### config.mk
export PLATFORM = ihp-sg13g2
export DESIGN_NAME = hbridge_deadtime
export DESIGN_NICKNAME = d
export VERILOG_FILES = /design/src/rtl/hbridge_deadtime.sv
export SDC_FILE = /design/constraint.sdc
export NUM_CORES = 1
export LEC_CHECK = 0
export ABC_AREA = 1
export ABC_CLOCK_PERIOD_IN_PS = 1000
export BUFFER_PORTS_ARGS = -buffer_cell sg13g2_buf_2
export CORE_UTILIZATION = 45
export CTS_BUF_LIST = sg13g2_buf_4
export DETAILED_ROUTE_END_ITERATION = 12
export PLACE_DENSITY_LB_ADDON = 0.25
export REMOVE_ABC_BUFFERS = 1
export SLEW_MARGIN = 15
export SYNTH_ARGS = -nofsm -noshare
export SYNTH_HDL_FRONTEND = slang
export SYNTH_SLANG_ARGS = --single-unit
### constraint.sdc
create_clock -name clk -period 1 [get_ports clk]
set_input_delay 0.1 -clock clk [delete_from_list [all_inputs] [get_ports clk]]
set_output_delay 0.1 -clock clk [all_outputs]
set_load 0.02 [all_outputs]
### src/rtl/hbridge_deadtime.sv
// H-bridge gate driver: sign-magnitude PWM to four registered gate signals, with dead time,
// safe reversal and a latched fault. Define HBRIDGE_BRAKE_EN to brake (both low sides on) when disabled.
module hbridge_deadtime #(
  parameter int unsigned CLOCK_PERIOD_NS = 20,
  parameter int unsigned DEAD_TIME_NS    = 1000
) (
  input  logic clk,
  input  logic rst_n,
  input  logic pwm_i,
  input  logic sign_i,
  input  logic enable_i,
  input  logic fault_i,
  output logic gate_ah_o,
  output logic gate_al_o,
  output logic gate_bh_o,
  output logic gate_bl_o,
  output logic busy_o,
  output logic fault_latched_o
);

  localparam int unsigned DEAD_RAW    = DEAD_TIME_NS / CLOCK_PERIOD_NS;
  localparam int unsigned DEAD_CYCLES = (DEAD_RAW < 1) ? 1 : DEAD_RAW;
  localparam int unsigned CNT_W       = $clog2(DEAD_CYCLES + 1);

  localparam logic [CNT_W-1:0] CNT_DEAD = CNT_W'(DEAD_CYCLES);
  localparam logic [CNT_W-1:0] CNT_ONE  = CNT_W'(1);
`ifdef HBRIDGE_BRAKE_EN
  localparam logic [CNT_W-1:0] OFF_LOAD = CNT_DEAD;
`else
  localparam logic [CNT_W-1:0] OFF_LOAD = '0;
`endif

  typedef enum logic [2:0] {
    ST_OFF,
    ST_ARM,
    ST_RUN,
    ST_DIRSW,
    ST_FAULT
  } state_e;

  state_e           state_q, state_d;
  logic [CNT_W-1:0] cnt_q, cnt_d;
  logic             pwm_q, sign_q, en_q, fault_q;
  logic             pwm_prev_q, sign_prev_q;
  logic             gate_ah_q, gate_al_q, gate_bh_q, gate_bl_q;
  logic             gate_ah_d, gate_al_d, gate_bh_d, gate_bl_d;
  logic             busy_q, busy_d;
  logic             flt_q, flt_d;
  logic             brake_d;
  logic             pwm_edge, sign_edge, leg_on;

  assign pwm_edge  = pwm_q ^ pwm_prev_q;
  assign sign_edge = sign_q ^ sign_prev_q;
  assign leg_on    = (cnt_d == '0);

  // State register, input registers and registered outputs.
  // NOTE: sequential state uses non-blocking assignments so every flop samples pre-edge values.
  always_ff @(posedge clk or negedge rst_n) begin
    if (!rst_n) begin
      state_q     <= ST_OFF;
      cnt_q       <= '0;
      pwm_q       <= 1'b0;
      sign_q      <= 1'b0;
      en_q        <= 1'b0;
      fault_q     <= 1'b0;
      pwm_prev_q  <= 1'b0;
      sign_prev_q <= 1'b0;
      gate_ah_q   <= 1'b0;
      gate_al_q   <= 1'b0;
      gate_bh_q   <= 1'b0;
      gate_bl_q   <= 1'b0;
      busy_q      <= 1'b0;
      flt_q       <= 1'b0;
    end else begin
      state_q     <= state_d;
      cnt_q       <= cnt_d;
      pwm_q       <= pwm_i;
      sign_q      <= sign_i;
      en_q        <= enable_i;
      fault_q     <= fault_i;
      pwm_prev_q  <= pwm_q;
      sign_prev_q <= sign_q;
      gate_ah_q   <= gate_ah_d;
      gate_al_q   <= gate_al_d;
      gate_bh_q   <= gate_bh_d;
      gate_bl_q   <= gate_bl_d;
      busy_q      <= busy_d;
      flt_q       <= flt_d;
    end
  end

  // Next state and counter. Priority: fault, enable low, sign change, PWM edge.
  // NOTE: every variable gets a default at the top of a combinational block so no latch is inferred.
  always_comb begin
    state_d = state_q;
    cnt_d   = cnt_q;
    brake_d = 1'b0;
    if (fault_q) begin
      state_d = ST_FAULT;
      cnt_d   = '0;
    end else begin
      case (state_q)
        ST_FAULT: begin
          if (!en_q) begin
            state_d = ST_OFF;
            cnt_d   = OFF_LOAD;
          end
        end
        ST_OFF: begin
          if (en_q) begin
            state_d = ST_ARM;
            cnt_d   = CNT_DEAD;
          end else begin
`ifdef HBRIDGE_BRAKE_EN
            // Counter 0 while not braking only happens straight out of reset.
            if (gate_al_q && gate_bl_q) begin
              brake_d = 1'b1;
              cnt_d   = '0;
            end else if (cnt_q == CNT_ONE || (cnt_q == '0 && DEAD_CYCLES == 1)) begin
              brake_d = 1'b1;
              cnt_d   = '0;
            end else if (cnt_q == '0) begin
              cnt_d = CNT_DEAD - CNT_ONE;
            end else begin
              cnt_d = cnt_q - CNT_ONE;
            end
`else
            cnt_d = '0;
`endif
          end
        end
        default: begin
          if (!en_q) begin
            state_d = ST_OFF;
            cnt_d   = OFF_LOAD;
          end else if (sign_edge) begin
            state_d = ST_DIRSW;
            cnt_d   = CNT_DEAD;
          end else if (state_q == ST_RUN) begin
            if (pwm_edge) begin
              cnt_d = CNT_DEAD;
            end else if (cnt_q != '0) begin
              cnt_d = cnt_q - CNT_ONE;
            end
          end else if (cnt_q <= CNT_ONE) begin
            state_d = ST_RUN;
            cnt_d   = '0;
          end else begin
            cnt_d = cnt_q - CNT_ONE;
          end
        end
      endcase
    end
  end

  // Gate values for the coming cycle, derived from the next state so they register with it.
  always_comb begin
    gate_ah_d = 1'b0;
    gate_al_d = 1'b0;
    gate_bh_d = 1'b0;
    gate_bl_d = 1'b0;
    busy_d    = 1'b0;
    flt_d     = 1'b0;
    case (state_d)
      ST_FAULT: flt_d = 1'b1;
      ST_OFF: begin
        gate_al_d = brake_d;
        gate_bl_d = brake_d;
      end
      ST_ARM, ST_DIRSW: busy_d = 1'b1;
      ST_RUN: begin
        busy_d = ~leg_on;
        if (!sign_q) begin
          gate_ah_d = leg_on & pwm_q;
          gate_al_d = leg_on & ~pwm_q;
          gate_bl_d = 1'b1;
        end else begin
          gate_bh_d = leg_on & pwm_q;
          gate_bl_d = leg_on & ~pwm_q;
          gate_al_d = 1'b1;
        end
      end
      default: ;
    endcase
  end

  assign gate_ah_o       = gate_ah_q;
  assign gate_al_o       = gate_al_q;
  assign gate_bh_o       = gate_bh_q;
  assign gate_bl_o       = gate_bl_q;
  assign busy_o          = busy_q;
  assign fault_latched_o = flt_q;

endmodule

==> flow_summary.toml, run 1 <==
[status]
status = "finished with violations"
violations = "setup timing"

[timing]
drv_fanout = 0
worst_pin_slew_ns = 0.186
hold_viol = 0
drv_slew = 0
setup_violations = 6
fin_crit_sh_pct = 119
min_period_ns = 1.19
max_freq_mhz = 843
clock_skew_ns = 0.00201
hold-worst-slack_ns = 0.153
rsz0062_at_grt = "true"
slew_headroom_pct = 92.6
setup_ws_ns = -0.187

[setup_path]
r2r_cells = 10
r2r_slack_ns = -0.19
cp-end-kind = "flip-flop"
crit_start = "cnt_q[2]"
cp_max_fo = 3
r2r-end = "gate_ah_o"
cp.required_ns = 1.05
max_stage_delay_ns = 0.19
timing.critical_path.mode_cell = "nand2_2"
endpoint = "gate_ah_o"
arrival_ns = 1.23
path_class = "reg2reg"
critPathSlowestCell = "dfrbpq_2"
path_cells = "buf_2 > nor3_2 > nand4_1 > nand2_1 > nand2_2 > nand2_2 > nand2_2 > nor2_2 > nand3_1 > nor3_2"
regToRegStartpoint = "cnt_q[2]"
startpoint_type = "flip-flop"

[final_layout]
area_growth_pct = 33.1
largest_reg_flops = 6
reg.largest.list = "cnt_q: 6 flops, state_q: 3 flops"
stdcell_count = 178
drive_gt1_share_pct = 36.0
fin_area_mm2 = 0.00250
mostFrequentLayoutCells = "buf_1 (37), nand2_1 (20), nand2_2 (18), dfrbpq_1 (17), buf_2 (15)"
top_register = "cnt_q"
num_antenna_cells = 0
n_fill_cell = 200
nets = 183
final_common_cell = "buf_1"

[die]
dieArea_mm2 = 0.00992
start_util_pct = 48.3
rows = 16
ioPinCount = 12
tap-cell-count = 0
coreArea_mm2 = 0.00389
die_x_um = 99.6
dieHeight_um = 99.6

[global_route]
grt_pass1_wl_um = 5500
antenna_found_initial = 0
grt_usage_pct = 5.16
grt_overflow = 0
grt_pass1_vias = 975
grt_max_degree = 9

[detailed_routing]
wl_per_cell_um = 17.9
drc = 0
dr_total_vias = 910
ant_nets = 0
routed_wl_um = 3190
first_pass_iters = 4
viasPerCell = 5.11
drt_iter0_drc = 41

[logic_synthesis]
ys_warn_count = 1
yosysSeqAreaShare_pct = 54.8
synthFlopType = "dfrbpq_1"
synthDistinctLibCells = 22
synth_cells = 114
netlist_area_mm2 = 0.00188
postSynthAreaPerCell_um2 = 16.5
ys_ff_latch = 21

[clocking]
path_clk_slew_ns = 0.04
cts_buffers = 5
cts_root_buffer = "buf_4"
cts_sinks = 21
cts_tree = "built"
htree_levels = 2
clk_latency_ns = 0.18
clk_path_buf_depth = 2

[placement]
gp_congestion = 0.458
dp_hpwl_um = 2390
portBuffers = 11
post_dp_cell_area_mm2 = 0.00221
dpl.cell_count = 157
place_ws_ns = -0.232

[power]
ir_drop_v = 0.00845
cellPowerDensity_mw_per_mm2 = 714
p_leak_nw = 102
p_total_w = 0.00179

[run]
maxCapViolCount = 0

[min_path]
hold_path_class = "in2async"
cells by family after synthesis:
| family | after synthesis | share of synthesized area, % |
|---|---|---|
| xor gates and xnor gates | 4 | 3.09 |
| AOI/OAI and AO/OA | 10 | 6.09 |
| buffers and inverters | 15 | 4.93 |
| and+or+nand+nor | 64 | 31.1 |
| DFF | 21 | 54.8 |
worst min path at each step:
| stage | startpoint | slack [ns] | endpoint |
|---|---|---|---|
| 2_1_floorplan | enable_i | 0.13 | en_q |
| 3_3_place_gp | sign_i | 0.19 | sign_q |
| 3_5_place_dp | pwm_i | 0.19 | pwm_q |
| 4_1_cts | rst_n | 0.15 | en_q |
| 5_1_grt | rst_n | 0.15 | fault_q |
| 6_report | rst_n | 0.15 | en_q |
Yosys cell counts, types with 2 or more instances:
cell	n	area [um2]
a21oi_1	4	36.3
a21oi_2	4	58.1
dfrbpq_1	21	1030
inv_1	11	59.9
inv_2	3	21.8
nand2_1	26	189
nand2_2	12	131
nand3_1	6	54.4
nor2_1	3	21.8
nor2_2	6	65.3
nor2b_1	2	18.1
nor3_1	3	27.2
nor3_2	2	32.7
xor2_1	3	43.5
metal layers:
metal / wire, um / share of wire, % / GRT usage, %
Metal5: 0 / 0 / 0
Metal4: 63 / 2.0 / 0
Metal3: 1340 / 42 / 7.91
Metal2: 1780 / 56 / 13.4
cell type report:
type / instances / area, um2 / share of cell area [%]
Timing Repair Buffer: 56 / 470 / 18.8
Multi-Input combinational cell: 78 / 813 / 32.5
Clock inverter: 3 / 16.3 / 0.653
Inverter: 15 / 92.5 / 3.70
Clock buffer: 5 / 72.6 / 2.90
Sequential cell: 21 / 1040 / 41.4
power by group:
group	switching, W	internal (W)
Sequential	0.0000128	0.00117
Clock	0.000181	0.000193
Combinational	0.000132	0.000102
Total	0.000326	0.00146
metrics by stage:
stage                     setup TNS (ns)  utilization, %
after global routing               -1.73            64.3
after floorplan                  -0.0786               -
after detailed placement          -0.970            56.9
after global placement            -0.902            56.9
after CTS                         -0.958            63.6
final                              -1.05            64.3
critical path, delay by kind of cell, from the launching register on:
family                 cells  cell delay [ns]
AND/OR/NAND/NOR            9             0.78
flip-flops                 1             0.19
buffers and inverters      1             0.08
repair_timing:
action                     in CTS  in global routing
hold buffers                    4                  0
setup buffers                   9                  1
resized for setup              10                  8
hold endpoints to repair        4                  0
pin swaps                      11                  4
setup endpoints to repair       6                 10
Power figures use the tool's default switching activity.
==> inputs of run 2 (changes only) <==
--- a/config.mk
+++ b/config.mk
@@ -11,7 +11,7 @@
 export CORE_UTILIZATION = 45
 export CTS_BUF_LIST = sg13g2_buf_4
 export DETAILED_ROUTE_END_ITERATION = 12
-export PLACE_DENSITY_LB_ADDON = 0.25
+export PLACE_DENSITY_LB_ADDON = 0.1
 export REMOVE_ABC_BUFFERS = 1
 export SLEW_MARGIN = 15
 export SYNTH_ARGS = -nofsm -noshare
==> flow_summary.toml, run 2 (synthesized netlist as in run 1, its figures left out) <==
[timing]
min_period_ns = 1.21
setup_violations = 6
worst_pin_slew_ns = 0.191
fin_crit_sh_pct = 121
hold_viol = 0
hold-worst-slack_ns = 0.130
rsz0062_at_grt = "true"
max_freq_mhz = 825
clock_skew_ns = 0.00515
drv_slew = 0
finalSetupTns_ns = -1.01
drv_fanout = 0
setup_ws_ns = -0.212
slew_headroom_pct = 92.4

[final_layout]
reg.largest.list = "cnt_q: 6 flops, state_q: 3 flops"
drive_gt1_share_pct = 35.5
top_register = "cnt_q"
layout.area.seq_mm2 = 0.00104
num_antenna_cells = 0
n_fill_cell = 217
mostFrequentLayoutCells = "buf_1 (28), nand2_1 (23), dfrbpq_1 (17), nand2_2 (15)"
largest_reg_flops = 6
nets = 174
post-route-util_pct = 62.6
area_growth_pct = 29.7
multi_input_comb_area_um2 = 798
final_common_cell = "buf_1"

[die]
ioPinCount = 12
start_util_pct = 48.3
rows = 16
dieArea_mm2 = 0.00992
tap-cell-count = 0
dieHeight_um = 99.6
die_x_um = 99.6
coreArea_mm2 = 0.00389

[setup_path]
r2r-end = "gate_bh_o"
cp.required_ns = 1.05
max_stage_delay_ns = 0.19
cp_top_family = "simple AND/OR/NAND/NOR gates"
path_class = "reg2reg"
startpoint_type = "flip-flop"
arrival_ns = 1.27
cp_max_fo = 3
critical_path_buf_inv_count = 1
cp-end-kind = "flip-flop"
critPathSlowestCell = "dfrbpq_2"
path_cells = "nor2_2 > nand3_1 > buf_1 > nand2_2 > nand2_2 > nand2_1 > nand2_2 > nor3_2 > nand2_2 > nor3_2"
regToRegStartpoint = "cnt_q[3]"
timing.critical_path.mode_cell = "nand2_2"
r2r_slack_ns = -0.21
r2r_cells = 10

[global_route]
grt_max_degree = 8
grt_pass1_wl_um = 5540
grt_overflow = 0
grt_usage_pct = 5.46
antenna_found_initial = 0
grt_pass1_vias = 954

[detailed_routing]
ant_nets = 0
dr_total_vias = 868
drt_iter0_drc = 32
viasPerCell = 5.14
drc = 0
first_pass_iters = 4
routed_wl_um = 3270
wl_per_cell_um = 19.3

[clocking]
clk_path_buf_depth = 2
cts_buffers = 5
cts_root_buffer = "buf_4"
htree_levels = 2
cts_tree = "built"
cts_sinks = 21
clk_latency_ns = 0.19
path_clk_slew_ns = 0.05

[status]
status = "finished with violations"
violations = "setup timing"

[placement]
portBuffers = 11
gp_congestion = 0.477
dp_hpwl_um = 2540

[run]
maxCapViolCount = 0

[power]
cellPowerDensity_mw_per_mm2 = 731
swShare_pct = 18.4
clkPwrFrac_pct = 21.4
pwr-share-comb_pct = 12.3
p_int_w = 0.00145
seq_power_share_pct = 66.2
p_leak_nw = 104
power.switching_w = 0.000328
ir_drop_v = 0.00493

[min_path]
hold_path_class = "in2async"
run 2: cell types whose count changed in the layout (fill, tap and decap cells not counted), sizes merged:
cell	before	now
buf	57	48
run 2: layout make-up:
cell class	instances	area share, %
flip-flops and latches	21	42.5
inverters	15	3.80
multi-input cells	78	32.8
clock buffers	5	2.98
repair buffers	47	17.2
clock inverters	3	0.671
run 2: timing repair:
| action | in CTS | in global routing |
|---|---|---|
| gates resized for setup | 4 | 8 |
| hold buffers | 4 | 0 |
| pin swaps | 4 | 8 |
| cloned | 0 | 0 |
| setup buffers | 1 | 1 |
| setup endpoints to repair | 6 | 10 |
| hold endpoints to repair | 4 | 0 |
run 2: how the worst max path moves through the flow:
| stage | startpoint | endpoint | slack [ns] | cells past startpoint |
|---|---|---|---|---|
| floorplan | sign_q | gate_al_o | -0.02 | 9 |
| global placement | cnt_q[3] | gate_bh_o | -0.20 | 10 |
| detailed placement | cnt_q[3] | gate_al_o | -0.28 | 10 |
| CTS | cnt_q[3] | gate_bh_o | -0.21 | 10 |
| global route | cnt_q[3] | gate_al_o | -0.34 | 11 |
| finish | cnt_q[3] | gate_bh_o | -0.21 | 10 |
run 2: power by group through the flow:
| stage | logic, W | registers, W | clock network [W] |
|---|---|---|---|
| 5_1_grt | 0.000245 | 0.00118 | 0.000443 |
| 3_3_place_gp | 0.000194 | 0.00119 | 0 |
| 3_5_place_dp | 0.000196 | 0.00119 | 0 |
| 6_report | 0.000220 | 0.00118 | 0.000382 |
| 2_1_floorplan | 0.000107 | 0.00119 | 0 |
| 4_1_cts | 0.000214 | 0.00118 | 0.000397 |
run 2: stage by stage:
stage	instances	worst slack, ns	total power [W]	instance area (um2)
floorplan	114	-0.0234	0.00130	1880
global placement	155	-0.201	0.00138	2200
detailed placement	155	-0.277	0.00138	2200
CTS	168	-0.211	0.00179	2390
global route	169	-0.343	0.00187	2430
finish	169	-0.212	0.00178	2430
run 2: per-layer routing:
layer | GRT usage, % | vias up | routed length, um
Metal5 | 0 | - | 0
Metal4 | 0 | 0 | 26
Metal3 | 8.37 | 4 | 1440
Metal2 | 14.2 | 376 | 1800
Metal1 | - | 488 | -
==> inputs of run 3 (changes only) <==
--- a/config.mk
+++ b/config.mk
@@ -8,9 +8,11 @@
 export ABC_AREA = 1
 export ABC_CLOCK_PERIOD_IN_PS = 1000
 export BUFFER_PORTS_ARGS = -buffer_cell sg13g2_buf_2
-export CORE_UTILIZATION = 45
+export CAP_MARGIN = 5
+export CORE_AREA = 18 18 81 84
 export CTS_BUF_LIST = sg13g2_buf_4
 export DETAILED_ROUTE_END_ITERATION = 12
+export DIE_AREA = 0 0 99 102
 export PLACE_DENSITY_LB_ADDON = 0.1
 export REMOVE_ABC_BUFFERS = 1
 export SLEW_MARGIN = 15
==> flow_summary.toml, run 3 (synthesized netlist as in run 1, its figures left out) <==
[final_layout]
area_growth_pct = 32.1
multi_input_comb_area_um2 = 809
n_fill_cell = 212
largest_reg_flops = 6
reg.largest.list = "cnt_q: 6 flops, state_q: 3 flops"
stdcell_count = 173
num_antenna_cells = 0
final_common_cell = "buf_1"
nets = 178
top_register = "cnt_q"
mostFrequentLayoutCells = "buf_1 (32), nand2_1 (21), dfrbpq_1 (18), nand2_2 (17)"
drive_gt1_share_pct = 36.4
layout.area.seq_mm2 = 0.00103

[placement]
portBuffers = 11
gp_congestion = 0.473
dpl.cell_count = 157
dp_hpwl_um = 2570

[setup_path]
endpoint = "gate_ah_o"
regToRegStartpoint = "cnt_q[2]"
arrival_ns = 1.24
startpoint_type = "flip-flop"
r2r_slack_ns = -0.18
crit_start = "cnt_q[2]"
cp-end-kind = "flip-flop"
cp_max_fo = 3
r2r-end = "gate_ah_o"
r2r_cells = 11
cp.required_ns = 1.06
path_class = "reg2reg"

[global_route]
use_metal4_pct = 0
grt_overflow = 0
busiest_layer = "Metal2"
antenna_found_initial = 0
grt_usage_pct = 5.26
metal3_usage_pct = 7.58
grt_pass1_wl_um = 5620
grt_max_degree = 9
grt.metal2_usage_pct = 14.1
grt_pass1_vias = 964

[power]
power.switching_w = 0.000329
seq_power_share_pct = 65.8
ir_drop_v = 0.00539
p_int_w = 0.00146
clkPwrFrac_pct = 21.2
swShare_pct = 18.4
p_total_w = 0.00179
cellPowerDensity_mw_per_mm2 = 722
pwr-share-comb_pct = 13.0
p_leak_nw = 111

[timing]
drv_slew = 0
hold_viol = 0
rsz0062_at_grt = "true"
drv_fanout = 0
slew_headroom_pct = 92.5
fin_crit_sh_pct = 118
clock_skew_ns = 0.00213
min_period_ns = 1.18
hold-worst-slack_ns = 0.141
max_freq_mhz = 846
worst_pin_slew_ns = 0.188
setup_ws_ns = -0.182
setup_violations = 6

[die]
dieHeight_um = 102
tap-cell-count = 0
rows = 17
coreArea_mm2 = 0.00401
ioPinCount = 12
dieArea_mm2 = 0.0101
start_util_pct = 46.8
die_x_um = 99

[detailed_routing]
drc = 0
dr_wl_metal4_um = 165
wl_per_cell_um = 19.1
drt-metal2-wl_um = 1880
wl_metal3_um = 1270
viasPerCell = 5.32
dr_total_vias = 921
routed_wl_um = 3310
first_pass_iters = 4
drt_iter0_drc = 44
ant_nets = 0

[clocking]
htree_levels = 2
clk_path_buf_depth = 2
path_clk_slew_ns = 0.04
cts_tree = "built"
cts_root_buffer = "buf_4"
clk_latency_ns = 0.19
cts_buffers = 5
cts_sinks = 21

[status]
status = "finished with violations"
violations = "setup timing"

[run]
maxCapViolCount = 0

[min_path]
hold_path_class = "in2async"
==> run 3: cell type report <==
cell class | instances | area share (%)
clock buffers | 5 | 2.93
flip-flops and latches | 21 | 41.7
multi-input cells | 78 | 32.6
repair buffers | 51 | 18.3
inverters | 15 | 3.80
clock inverters | 3 | 0.658
==> run 3: how the worst min path moves through the flow <==
stage,from,end
floorplan,enable_i,en_q
global placement,fault_i,fault_q
detailed placement,fault_i,fault_q
CTS,rst_n,gate_al_o
global route,rst_n,gate_ah_o
finish,rst_n,gate_ah_o
==> run 3: timing repair <==
| item | CTS | global route |
|---|---|---|
| pin swaps | 10 | 9 |
| endpoints found under the setup margin | 5 | 8 |
| resized for setup | 9 | 5 |
| setup buffers | 3 | 2 |
| hold endpoints to repair | 4 | 0 |
| hold buffers | 4 | 0 |
==> run 3: critical path: stages (launching register included) <==
cell and delay [ns]:
dfrbpq_2 0.19, buf_4 0.08, nor3_2 0.12, buf_1 0.10, nand2_2 0.06, nand2_1 0.05
nand2_1 0.05, nand2_1 0.06, nand2_1 0.09, nand2_1 0.05, nand3_1 0.12, nor3_2 0.09
==> run 3: metrics by stage <==
stage	setup TNS (ns)	util [%]	cell area, um2	setup slack [ns]
2_1_floorplan	-0.0786	-	1880	-0.0234
3_3_place_gp	-0.791	55.6	2230	-0.191
3_5_place_dp	-0.963	55.6	2230	-0.223
4_1_cts	-0.820	61.3	2460	-0.176
5_1_grt	-1.52	61.9	2480	-0.288
6_report	-0.852	61.9	2480	-0.182
==> run 3: per-layer routing <==
| layer | share of wire, % | up-vias |
|---|---|---|
| Metal3 | 38 | 27 |
| Metal4 | 5.0 | 0 |
| Metal2 | 57 | 398 |
| Metal1 | - | 496 |
| Metal5 | 0 | - |
==> run 3: power by group through the flow <==
stage          logic, W  clock network (W)  registers (W)
6_report       0.000233           0.000379        0.00118
5_1_grt        0.000258           0.000436        0.00118
4_1_cts        0.000226           0.000394        0.00118
3_5_place_dp   0.000208                  0        0.00119
3_3_place_gp   0.000206                  0        0.00119
2_1_floorplan  0.000107                  0        0.00119
